## config.mk

```make
export PLATFORM = asap7
export DESIGN_NAME = cpu_control_unit
export DESIGN_NICKNAME = d
export VERILOG_FILES = /design/src/rtl/ctrl_pkg.sv /design/src/rtl/cpu_instr_decoder.sv /design/src/rtl/cpu_control_unit.sv
export SDC_FILE = /design/constraint.sdc
export NUM_CORES = 1
export LEC_CHECK = 0
export ABC_AREA = 1
export BUFFER_PORTS_ARGS = -buffer_cell BUFx2_ASAP7_75t_R
export CAP_MARGIN = 15
export CORE_MARGIN = 2
export CORE_UTILIZATION = 28
export CORNER = TC
export CTS_CLUSTER_DIAMETER = 40
export DETAILED_ROUTE_END_ITERATION = 8
export GPL_ROUTABILITY_DRIVEN = 0
export HOLD_SLACK_MARGIN = 6.0
export MAX_ROUTING_LAYER = M5
export PLACE_DENSITY = 0.44
export SLEW_MARGIN = 20
export SYNTH_ARGS = -nofsm -noshare
export SYNTH_HDL_FRONTEND = slang
export SYNTH_HIERARCHICAL = 1
export SYNTH_MINIMUM_KEEP_SIZE = 0
export SYNTH_SLANG_ARGS = --single-unit
```

## constraint.sdc

```tcl
# times in ps, capacitances in fF
create_clock -name CLK -period 530 [get_ports CLK]
set_input_delay 132.5 -clock CLK [delete_from_list [all_inputs] [get_ports CLK]]
set_output_delay 132.5 -clock CLK [all_outputs]
set_load 5 [all_outputs]
```

## src/rtl/ctrl_pkg.sv

```systemverilog
// Shared opcodes, ALU selects, FSM states and decoded-control bundle
// for the multi-cycle CPU control unit.
package ctrl_pkg;

    localparam logic [7:0] OP_LOADI = 8'h00;
    localparam logic [7:0] OP_MOV   = 8'h01;
    localparam logic [7:0] OP_ADD   = 8'h02;
    localparam logic [7:0] OP_SUB   = 8'h03;
    localparam logic [7:0] OP_AND   = 8'h04;
    localparam logic [7:0] OP_OR    = 8'h05;
    localparam logic [7:0] OP_J     = 8'h06;
    localparam logic [7:0] OP_BEQ   = 8'h07;
    localparam logic [7:0] OP_LWD   = 8'h08;
    localparam logic [7:0] OP_LWI   = 8'h09;
    localparam logic [7:0] OP_SWD   = 8'h0A;
    localparam logic [7:0] OP_SWI   = 8'h0B;
    localparam logic [7:0] OP_BNE   = 8'h0C;

    localparam logic [2:0] ALU_FWD = 3'b000;
    localparam logic [2:0] ALU_ADD = 3'b001;
    localparam logic [2:0] ALU_AND = 3'b010;
    localparam logic [2:0] ALU_OR  = 3'b011;

    typedef enum logic [2:0] {
        ST_FETCH     = 3'd0,
        ST_DECODE    = 3'd1,
        ST_EXECUTE   = 3'd2,
        ST_MEM       = 3'd3,
        ST_WRITEBACK = 3'd4
    } state_e;

    typedef struct packed {
        logic [2:0] aluop;
        logic [2:0] rr1;
        logic [2:0] rr2;
        logic [2:0] wr;
        logic [7:0] imm;
        logic       imm_sel;
        logic       neg_sel;
        logic       mem_rd;
        logic       mem_wr;
        logic       mem_to_reg;
        logic       reg_wr;
        logic       br_jump;
        logic       br_eq;
        logic       br_ne;
    } ctrl_t;

    // Word-aligned relative target; wraps modulo 2^32.
    function automatic logic [31:0] branch_target(
        input logic [31:0] pc,
        input logic [7:0]  off
    );
        return pc + 32'd4 + {{22{off[7]}}, off, 2'b00};
    endfunction

endpackage

```

## src/rtl/cpu_instr_decoder.sv

```systemverilog
// Combinational opcode decoder producing the control bundle.
// bne (opcode 0C) is decoded only when CTRL_BNE_EN is defined.
module cpu_instr_decoder
    import ctrl_pkg::*;
(
    input  logic [7:0] i_op,
    input  logic [2:0] i_rd,
    input  logic [2:0] i_rt,
    input  logic [7:0] i_rs,
    output ctrl_t      o_ctl,
    output logic       o_illegal
);

    always_comb begin
        o_ctl     = '0;
        o_illegal = 1'b0;
        unique case (i_op)
            OP_LOADI: begin
                o_ctl.wr      = i_rd;
                o_ctl.imm     = i_rs;
                o_ctl.imm_sel = 1'b1;
                o_ctl.reg_wr  = 1'b1;
            end
            OP_MOV: begin
                o_ctl.rr2    = i_rs[2:0];
                o_ctl.wr     = i_rd;
                o_ctl.reg_wr = 1'b1;
            end
            OP_ADD, OP_SUB, OP_AND, OP_OR: begin
                o_ctl.aluop   = (i_op == OP_AND) ? ALU_AND :
                                (i_op == OP_OR)  ? ALU_OR  : ALU_ADD;
                o_ctl.neg_sel = (i_op == OP_SUB);
                o_ctl.rr1     = i_rs[2:0];
                o_ctl.rr2     = i_rt;
                o_ctl.wr      = i_rd;
                o_ctl.reg_wr  = 1'b1;
            end
            OP_J: begin
                o_ctl.br_jump = 1'b1;
            end
            OP_BEQ: begin
                o_ctl.aluop   = ALU_ADD;
                o_ctl.neg_sel = 1'b1;
                o_ctl.rr1     = i_rs[2:0];
                o_ctl.rr2     = i_rt;
                o_ctl.br_eq   = 1'b1;
            end
            OP_LWD: begin
                o_ctl.rr2        = i_rs[2:0];
                o_ctl.wr         = i_rd;
                o_ctl.mem_rd     = 1'b1;
                o_ctl.mem_to_reg = 1'b1;
                o_ctl.reg_wr     = 1'b1;
            end
            OP_LWI: begin
                o_ctl.imm        = i_rs;
                o_ctl.imm_sel    = 1'b1;
                o_ctl.wr         = i_rd;
                o_ctl.mem_rd     = 1'b1;
                o_ctl.mem_to_reg = 1'b1;
                o_ctl.reg_wr     = 1'b1;
            end
            // Stores read the data register on port 1, address on port 2.
            OP_SWD: begin
                o_ctl.rr1    = i_rt;
                o_ctl.rr2    = i_rs[2:0];
                o_ctl.mem_wr = 1'b1;
            end
            OP_SWI: begin
                o_ctl.rr1     = i_rt;
                o_ctl.imm     = i_rs;
                o_ctl.imm_sel = 1'b1;
                o_ctl.mem_wr  = 1'b1;
            end
`ifdef CTRL_BNE_EN
            OP_BNE: begin
                o_ctl.aluop   = ALU_ADD;
                o_ctl.neg_sel = 1'b1;
                o_ctl.rr1     = i_rs[2:0];
                o_ctl.rr2     = i_rt;
                o_ctl.br_ne   = 1'b1;
            end
`endif
            default: begin
                o_illegal = 1'b1;
            end
        endcase
    end

endmodule

```

## src/rtl/cpu_control_unit.sv

```systemverilog
// Multi-cycle FETCH/DECODE/EXECUTE/MEM/WRITEBACK sequencer for the 8-bit CPU.
// Optional bne support is enabled by defining CTRL_BNE_EN.
module cpu_control_unit
    import ctrl_pkg::*;
#(
    parameter logic [31:0] RESET_PC = 32'h0000_0000
) (
    input  logic        CLK,
    input  logic        RESET,
    input  logic [31:0] INSTRUCTION,
    input  logic        I_BUSYWAIT,
    input  logic        D_BUSYWAIT,
    input  logic        ZERO,
    output logic [31:0] PC,
    output logic [2:0]  ALUOP,
    output logic [2:0]  READREG1,
    output logic [2:0]  READREG2,
    output logic [2:0]  WRITEREG,
    output logic [7:0]  IMMEDIATE,
    output logic        IMM_SEL,
    output logic        NEG_SEL,
    output logic        REG_WRITE,
    output logic        MEM_READ,
    output logic        MEM_WRITE,
    output logic        MEM_TO_REG,
    output logic        ILLEGAL
);

    state_e      r_state;
    logic [31:0] r_pc;
    ctrl_t       r_ctl;
    logic [7:0]  r_off;
    logic        r_take;
    logic        r_reg_wr;
    logic        r_mem_rd;
    logic        r_mem_wr;
    logic        r_illegal;

    ctrl_t       w_dec;
    logic        w_dec_illegal;
    logic        w_unused;

    assign w_unused = ^INSTRUCTION[15:11];

    cpu_instr_decoder u_dec (
        .i_op      (INSTRUCTION[31:24]),
        .i_rd      (INSTRUCTION[18:16]),
        .i_rt      (INSTRUCTION[10:8]),
        .i_rs      (INSTRUCTION[7:0]),
        .o_ctl     (w_dec),
        .o_illegal (w_dec_illegal)
    );

    // Decoded controls are loaded on the edge into DECODE and held
    // until the instruction retires, so the ALU path stays stable.
    always_ff @(posedge CLK) begin
        if (RESET) begin
            r_state   <= ST_FETCH;
            r_pc      <= RESET_PC;
            r_ctl     <= '0;
            r_off     <= '0;
            r_take    <= 1'b0;
            r_reg_wr  <= 1'b0;
            r_mem_rd  <= 1'b0;
            r_mem_wr  <= 1'b0;
            r_illegal <= 1'b0;
        end else begin
            unique case (r_state)
                ST_FETCH: begin
                    if (!I_BUSYWAIT) begin
                        r_ctl     <= w_dec;
                        r_off     <= INSTRUCTION[23:16];
                        r_illegal <= r_illegal | w_dec_illegal;
                        r_state   <= ST_DECODE;
                    end
                end
                ST_DECODE: begin
                    r_state <= ST_EXECUTE;
                end
                ST_EXECUTE: begin
                    r_take <= r_ctl.br_jump
                            | (r_ctl.br_eq & ZERO)
                            | (r_ctl.br_ne & ~ZERO);
                    if (r_ctl.mem_rd || r_ctl.mem_wr) begin
                        r_mem_rd <= r_ctl.mem_rd;
                        r_mem_wr <= r_ctl.mem_wr;
                        r_state  <= ST_MEM;
                    end else begin
                        r_reg_wr <= r_ctl.reg_wr;
                        r_state  <= ST_WRITEBACK;
                    end
                end
                ST_MEM: begin
                    if (!D_BUSYWAIT) begin
                        r_mem_rd <= 1'b0;
                        r_mem_wr <= 1'b0;
                        r_reg_wr <= r_ctl.reg_wr;
                        r_state  <= ST_WRITEBACK;
                    end
                end
                ST_WRITEBACK: begin
                    r_pc     <= r_take ? branch_target(r_pc, r_off)
                                       : r_pc + 32'd4;
                    r_ctl    <= '0;
                    r_take   <= 1'b0;
                    r_reg_wr <= 1'b0;
                    r_state  <= ST_FETCH;
                end
                default: begin
                    r_state <= ST_FETCH;
                end
            endcase
        end
    end

    assign PC         = r_pc;
    assign ALUOP      = r_ctl.aluop;
    assign READREG1   = r_ctl.rr1;
    assign READREG2   = r_ctl.rr2;
    assign WRITEREG   = r_ctl.wr;
    assign IMMEDIATE  = r_ctl.imm;
    assign IMM_SEL    = r_ctl.imm_sel;
    assign NEG_SEL    = r_ctl.neg_sel;
    assign MEM_TO_REG = r_ctl.mem_to_reg;
    assign REG_WRITE  = r_reg_wr;
    assign MEM_READ   = r_mem_rd;
    assign MEM_WRITE  = r_mem_wr;
    assign ILLEGAL    = r_illegal;

endmodule

```

Word level (Yosys, flattened, before mapping):

Cells that the tools add are included.

* output and inout bits: 59
* register bits: 77
* input bits: 37
* memory bits (writable): 0
* bits in latches: 0
* bits in read-only memories: 0
* memories kept: 0
* logic and storage cells: 100

* add/sub/neg operators: 2
* muxes and demuxes: 30
* divide/modulo/power cells: 0
* equal/unequal tests: 19
* bitwise gates (word level): 7
* reductions and logical operators: 20
* $mul: 0
* magnitude comparators: 0
* shift operators: 0

Operators with widths (count)
* $pmux W29 S2: 1
* $add A32 B3 Y32 const B: 1
* $add A32 B32 Y32: 1
* $eq A8 B3 Y1 const B: 4
* $eq A8 B4 Y1 const B: 4
* $mux W32: 1
* $mux W29: 1
* $pmux W3 S2: 3
* $eq A8 B2 Y1 const B: 2
* $mux W3: 5
* $pmux W3 S4: 1
* $reduce_or A12 Y1: 1
* $mux W1: 11
* $mux W9: 1
* $eq A8 B1 Y1 const B: 1
* $logic_not A8 Y1: 1
* $ne A2 B2 Y1 const B: 4
* $pmux W1 S2: 4
* $reduce_or A8 Y1: 1
* $eq A3 B2 Y1 const B: 2
* $reduce_and A2 Y1: 3
* $reduce_and A3 Y1: 2
* $reduce_bool A2 Y1: 3
* $reduce_or A3 Y1: 2
* 13 further kinds: 18

Longest topological paths before layout:

Gate-level depths: netlist of run 1.

* depth after elaboration: 6
* gate-level depth with buffers: 20
* depth with buffers taken out: 19

Cells and area by module:

The synthesis of run 1 kept the hierarchy.

By module, submodules not included
* cpu_control_unit: area each 103.226 µm², seq. area each 21.870 µm², cells each 937, instances 1
* cpu_instr_decoder: area each 6.371 µm², seq. area each 0.000 µm², cells each 67, instances 1

Worst setup path after synthesis of run 1:

Ideal clock, no wire load.

* path kind: register to register
* start point: reg r_pc[6], in the netlist PC[6]
* end point: reg r_pc[23], in the netlist PC[23]
* slack: 83.9 ps
* buffers on the path: 0
* arrival: 424.5 ps
* library setup time: 21.6 ps
* period minus slack after synthesis: 446.1 ps
* cell stages (with the launch flop): 14
* data required time: 508.4 ps
* cell sequence: DFFHQNx1 > NOR2x1 > NAND3x1 > NOR2x1 > NAND2x1 > NAND2x2 > XOR2x2 > NOR2x1 > NAND2x1 > NOR2x1 > AO21x1 > XNOR2x1 > AO21x1 > AOI21x1

* cells in the longest elaborated chain, start to end: 3

RTL lines
* start: declaration: RTL line cpu_control_unit.sv:30 `logic [31:0] r_pc;`
* start signal: assignment: RTL line cpu_control_unit.sv:102 `r_pc <= r_take ? branch_target(r_pc, r_off)`
* $add A32 B3 Y32 *: RTL line ctrl_pkg.sv:54, cpu_control_unit.sv:103
* $add A32 B32 Y32: RTL line ctrl_pkg.sv:54 `return pc + 32'd4 + {{22{off[7]}}, off, 2'b00};`
* $mux W32 *: RTL line cpu_control_unit.sv:102

Mark *: on every way between the ends. The rest lies on a longest branch, timed or not.
A chain may end at the register's enable or synchronous reset.

Final worst setup path of run 1:

* start point: reg r_pc[3], in the netlist PC[3]
* end point: reg r_pc[29], in the netlist PC[29]

The elaborated chain is that of the path after synthesis.

==> results of run 1 <==
==> critical path: cells and delay by family, from the launching register on <==
| kind | cells | cell delay, ps |
|---|---|---|
| buf+inv | 1 | 17 |
| compound gates | 2 | 23 |
| flops | 1 | 72 |
| simple gates | 14 | 358 |
==> how the worst min path moves through the flow <==
stage               startpoint  endpoint  slack (ps)  cells after the start
global placement         PC[5]     PC[5]          68                      1
detailed placement       PC[5]     PC[5]          67                      1
floorplan                PC[5]     PC[5]          63                      1
CTS                      PC[5]     PC[5]          68                      1
finish                   PC[5]     PC[5]          68                      1
global route             PC[5]     PC[5]          71                      1
==> cell type report <==
type | instances | area [um2] | area share
Sequential cell | 75 | 21.9 | 0.185
Multi-Input combinational cell | 710 | 76.0 | 0.643
Tap cell | 144 | 4.20 | 0.0355
Timing Repair Buffer | 100 | 7.52 | 0.0636
Inverter | 152 | 6.75 | 0.0571
Tie cell | 4 | 0.175 | 0.00148
Clock inverter | 5 | 0.656 | 0.00555
Clock buffer | 11 | 1.06 | 0.00900
==> power by group <==
group	switching, uW	internal (uW)	leakage, uW
clock	70.9	39.4	0.00174
combinational	94.1	54.5	0.0919
sequential	6.08	178	0.0165
==> logic make-up (layout without fill, tap and decap cells) <==
family	count (synthesis)	after routing	share of synthesized area
AND/OR/NAND/NOR	382	382	0.344
AO/OA/AOI/OAI	285	285	0.286
buffers and inverters	217	268	0.106
flip-flops	75	75	0.200
XOR/XNOR	40	40	0.0589
adder cells (fa/ha/maj)	3	3	0.00492
other	2	4	0.000798
==> per-stage QoR <==
stage	instance area, um2	total power, uW	worst slack (ps)	hold WS [ps]
global placement	117	342	44.7	67.9
floorplan	110	321	83.9	63.3
CTS	118	450	38.1	67.5
detailed placement	117	342	42.9	67.0
global route	118	461	14.7	70.9
finish	118	443	37.3	67.5
==> synthesized netlist by cell type (all sizes together) <==
cell type / count
NAND2: 145
NOR3: 9
AOI221: 3
AO21: 53
OR2: 2
FA: 2
AND2: 77
XOR2: 36
OA21: 47
MAJ: 1
AO32: 29
OAI21: 77
NOR2: 106
AOI21: 67
INV: 152
BUF: 65
OR3: 5
NAND3: 26
DFFHQN: 75
TIELO: 2
AND3: 10
AND4: 2
XNOR2: 4
AOI211: 1
OA211: 8
==> sequential cells by signal (all words and copies together), names as in the netlist, 3 cells and up <==
name,flops
ALUOP,3
IMMEDIATE,8
PC,30
READREG1,3
READREG2,3
WRITEREG,3
r_ctl,6
r_off,8
r_state,3
==> layer usage <==
layer / vias up / track usage / share of wire
M2: 4435 / 0.136 / 0.42
M7: - / - / 0
M5: 0 / 0.0112 / 0.018
M6: 0 / - / 0
M1: 3291 / - / -
M4: 49 / 0.0240 / 0.068
M3: 270 / 0.128 / 0.50
==> key figures, run 1 <==
Detailed routing
  – DR WL M4: 197 um
  – Drt pass-1 iters: 4
  – M3 wire length: 1.43 mm
  – Drt total wl: 2.88 mm
  – DRT iter0 DRCs: 147
  – M2 wire length: 1.20 mm
  – Via density: 6.70
  – DRC viols: 0
  – Antenna viol nets, final: 0
  – Vias post-DR: 8045
  – Wirelength per Cell: 2.40 um

Min path
  – Hold/Removal Path Class: register to register

Logic synthesis
  – Post-synth top area share: 0.200
  – Cell taking the most area after synthesis: DFFHQNx1
  – Synth unique cells: 36
  – Flops & latches, synth: 75
  – Post-Syn Area per Cell: 0.109 um2
  – Synth area leaders: DFFHQNx1 (20%), NAND2x1 (10%), OAI21x1 (8.2%)
  – Mapped Cells: 1004
  – Mapped Area: 110 um2
  – YS warnings: 33
  – Sequential share of the synthesized area: 0.200

Final layout
  – Area growth from synthesis to layout: 7.90%
  – Final core occ: 0.309
  – Commonest non-fill, non-tap cell in the layout: INVx1
  – Layout net count: 1091
  – Fillers: 1962
  – N_diodes: 0
  – Non-Filler Instances: 1201
  – Commonest non-fill, non-tap cells in the layout: INVx1 (145), NAND2x1 (128), NOR2x1 (98), BUFx2 (90)
  – Share of layout cells above drive strength 1: 0.305

Power and ir drop
  – LEAKAGE: 0.110 uW
  – Pwr/cell area: 3750 mW/mm2
  – Peak supply drop: 1.41 mV

Clocking
  – Clock tree buffer depth: 2
  – Clock root buffer: BUFx4
  – Worst-Skew Late Latency: 69 ps
  – Total CTS buffers: 9
  – Worst-path clk slew: 27 ps
  – TritonCTS clock tree: built
  – Cts hold-fix bufs: 0
  – Post-CTS setup repair buffer count: 0
  – # clock sinks: 75
  – CTS HTree Levels: 3
  – # resized after CTS: 0

Timing
  – Endpoints failing setup: 0
  – Final slew viol count: 0
  – Endpoints failing hold: 0
  – Setup TNS: 0 ps
  – Slew headroom: 0.283
  – Min cycle time layout: 493 ps
  – RSZ-0062 raised after global routing: no
  – Fmax: 2.03 GHz
  – Worst Tran Pin Value: 229 ps
  – Fin crit share: 0.930
  – Worst Skew: 5.17 ps

Worst setup path
  – CP max stage delay: 72 ps
  – Path type of the worst setup path: register to register
  – Critical path data required time: 584 ps
  – CP Capture Point: PC[29]
  – Arrival time worst endpoint: 547 ps
  – Crit-path max FO: 9
  – Most used cell, CP: NAND2x1
  – RR Endpoint: PC[29]
  – Worst r2r path cells: 17
  – Worst reg-to-reg setup slack: 37 ps
  – Startpoint Class: register
  – Worst Setup SP: PC[3]
  – Worst-path cell chain: NOR2x2 -> NAND2x2 -> NOR2x2 -> NAND3x1 -> NAND2x1 -> NAND3x1 -> NAND2x1 -> NAND2x1 -> INVx2 -> NAND2x1 -> NOR2x1 -> NAND2x1 -> NOR2x1 -> NOR2x1 -> AND2x2 -> OAI21x1 -> AOI21x1
  – Worst Setup End Kind: register
  – CP max-delay cell: DFFHQNx1
  – Reg2reg start: PC[3]

Place
  – I/O Buffers: 88
  – Hpwl dp: 2.29 mm
  – Placed instance count: 1185

Run
  – Max-cap violations: 0

Global routing
  – Vias in the first global route: 7529
  – Largest net degree at the start of global routing: 42
  – First-pass GRT wire length: 4.34 mm
  – GRT Total Usage: 0.0807
  – GRT Residual Overflow: 0

Floorplanning
  – Placeable Area: 383 um2
  – Num rows: 72
  – Die height: 23.8 um
  – Die area: 566 um2
  – IO Count: 96
  – Die W: 23.8 um
  – Initial core utilization: 0.286

Outcome
  – Status: finished clean
Power figures use the tool's default switching activity.
==> run 2, diff against run 1 <==
Settings changed: PLACE_DENSITY 0.44 to default, TNS_END_PERCENT from default to 10.
Clock period 530 ps to 517 ps, I/O delays scaled along.
==> run 2 against run 1 <==
  * Die area stayed put
  * Power is 8.9% higher
  * Clock power is 29% higher
  * Largest power group unchanged
==> key figures, run 2 (same netlist as run 1, synthesis figures left out) <==
Final layout
  – Footprint of the multi-input gates: 76.0 um2 (unchanged)
  – Register Area: 21.9 um2 (unchanged)
  – Layout net count: 1091 (unchanged)
  – Commonest non-fill, non-tap cell in the layout: INVx1 (unchanged)
  – N_diodes: 0 (unchanged)
  – Max reg flops: 30 (unchanged)
  – Share of layout cells above drive strength 1: 0.305 (unchanged)
  – Commonest non-fill, non-tap cells in the layout: INVx1 (145), NAND2x1 (128), NOR2x1 (98), BUFx2 (88) (was INVx1 (145), NAND2x1 (128), NOR2x1 (98), BUFx2 (90))
  – Area growth from synthesis to layout: 8.77% (was 7.90%)
  – Fillers: 1869 (was 1962)

Place
  – DP Worst Slack: 35.4 ps (was 42.9 ps)
  – I/O Buffers: 88 (unchanged)
  – Hpwl dp: 2.08 mm (was 2.29 mm)

Worst setup path
  – Startpoint Class: register (unchanged)
  – Crit-path max FO: 5 (was 9)
  – Critical path data required time: 570 ps (was 584 ps)
  – RR Endpoint: PC[29] (unchanged)
  – Worst reg-to-reg setup slack: 26 ps (was 37 ps)
  – Worst Setup End Kind: register (unchanged)
  – Arrival time worst endpoint: 545 ps (was 547 ps)
  – Worst r2r path cells: 15 (was 17)
  – Path type of the worst setup path: register to register (unchanged)
  – Reg2reg start: PC[7] (was PC[3])

Global routing
  – Vias in the first global route: 7507 (was 7529)
  – GR Util M3: 0.112 (was 0.128)
  – Largest net degree at the start of global routing: 52 (was 42)
  – GRT Residual Overflow: 0 (unchanged)
  – Grt M4 use: 0.0270 (was 0.0240)
  – GRT Total Usage: 0.0729 (was 0.0807)
  – First-pass GRT wire length: 4.02 mm (was 4.34 mm)
  – GRT busiest layer: M2 (unchanged)
  – GR Util M2: 0.125 (was 0.136)

Clocking
  – Cts hold-fix bufs: 0 (unchanged)
  – # resized after CTS: 0 (unchanged)
  – CTS HTree Levels: 3 (unchanged)
  – Worst-path clk slew: 32 ps (was 27 ps)
  – Clock tree buffer depth: 2 (unchanged)
  – Post-CTS setup repair buffer count: 0 (unchanged)
  – Clock root buffer: BUFx4 (unchanged)
  – Worst-Skew Late Latency: 71 ps (was 69 ps)
  – TritonCTS clock tree: built (unchanged)
  – Total CTS buffers: 9 (unchanged)
  – # clock sinks: 75 (unchanged)

Timing
  – Fmax: 2.04 GHz (was 2.03 GHz)
  – Min cycle time layout: 491 ps (was 493 ps)
  – Setup TNS: 0 ps (unchanged)
  – Worst Tran Pin Value: 225 ps (was 229 ps)
  – Setup ws final: 25.7 ps (was 37.3 ps)
  – Endpoints failing hold: 0 (unchanged)
  – Endpoints failing setup: 0 (unchanged)
  – Final slew viol count: 0 (unchanged)
  – Fin crit share: 0.950 (was 0.930)
  – RSZ-0062 raised after global routing: no (unchanged)
  – Slew headroom: 0.295 (was 0.283)
  – Worst Skew: 7.67 ps (was 5.17 ps)

Floorplanning
  – Initial core utilization: 0.286 (unchanged)
  – Die W: 23.8 um (unchanged)
  – IO Count: 96 (unchanged)
  – Die height: 23.8 um (unchanged)
  – Num rows: 72 (unchanged)
  – Die area: 566 um2 (unchanged)
  – Placeable Area: 383 um2 (unchanged)

Detailed routing
  – Via density: 6.77 (was 6.70)
  – DRC viols: 0 (unchanged)
  – DRT iter0 DRCs: 141 (was 147)
  – Antenna viol nets, final: 0 (unchanged)
  – Drt pass-1 iters: 4 (unchanged)
  – Wirelength per Cell: 2.20 um (was 2.40 um)
  – Vias post-DR: 8132 (was 8045)
  – Drt total wl: 2.64 mm (was 2.88 mm)

Power and ir drop
  – Pwr/cell area: 4050 mW/mm2 (was 3750 mW/mm2)
  – Peak supply drop: 1.33 mV (was 1.41 mV)
  – LEAKAGE: 0.111 uW (was 0.110 uW)

Min path
  – Hold Path Sink: PC[5] (unchanged)
  – Hold Crit Start: PC[5] (unchanged)
  – Hold path cells: 1 (unchanged)
  – Hold/Removal Path Class: register to register (unchanged)

Run
  – Max-cap violations: 0 (unchanged)

Outcome
  – Status: finished clean (unchanged)
-- run 2: changes by cell type in the layout (fill, tap and decap cells not counted), sizes merged --
| cell | previous run | this run |
|---|---|---|
| BUF | 111 | 110 |
| CKINVDC | 1 | 3 |
| INV | 156 | 155 |
-- run 2: how the worst max path moves through the flow --
stage / endpoint / depth (start not counted) / slack, ps / from
2_1_floorplan: PC[23] / 13 / 71 / PC[6]
3_3_place_gp: PC[29] / 18 / 38 / PC[3]
3_5_place_dp: PC[29] / 18 / 35 / PC[3]
4_1_cts: PC[29] / 18 / 29 / PC[3]
5_1_grt: PC[29] / 15 / 7 / PC[7]
6_report: PC[29] / 15 / 26 / PC[7]
-- run 2: stage by stage --
stage | hold WS (ps) | util | power, uW | cell area, um2 | instances
floorplan | 63.3 | - | 329 | 110 | 1006
global placement | 67.1 | 0.304 | 348 | 117 | 1185
detailed placement | 68.1 | 0.304 | 349 | 117 | 1185
CTS | 68.2 | 0.311 | 485 | 119 | 1201
global route | 72.8 | 0.311 | 497 | 119 | 1201
finish | 67.7 | 0.311 | 483 | 119 | 1201
-- run 2: critical path: stages (launching register included) --
cell and delay, ps:
DFFHQNx1 74, NOR2x1 37, NAND3x1 52, NOR2x1 37
NAND2x1 41, OAI21x1 26, NAND3x1 21, NAND2x1 30
NAND2x1 32, NOR2x1 23, NAND2x1 19, NOR2x1 13
NOR2x1 19, AND2x2 25, OAI21x1 10, AOI21x1 12
-- run 2: cell type report --
cell class,count,share of cell area
Tie cell,4,0.00147
Inverter,152,0.0566
Clock buffer,10,0.0114
Tap cell,144,0.0352
Sequential cell,75,0.183
Timing Repair Buffer,100,0.0631
Clock inverter,6,0.0110
Multi-Input combinational cell,710,0.638
-- run 2: layer usage --
layer / routed length (um) / vias to the layer above
M1: - / 3290
M2: 1080 / 4471
M3: 1250 / 334
M4: 270 / 37
M5: 38 / 0
M6: 0 / 0
M7: 0 / -
-- run 2: where the power goes --
| group | leakage [uW] | total (uW) | internal [uW] | switching [uW] |
|---|---|---|---|---|
| Combinational | 0.0920 | 152 | 55.8 | 96.3 |
| Clock | 0.00273 | 142 | 59.8 | 82.1 |
| Sequential | 0.0165 | 189 | 183 | 6.15 |
| Total | 0.111 | 483 | 298 | 185 |
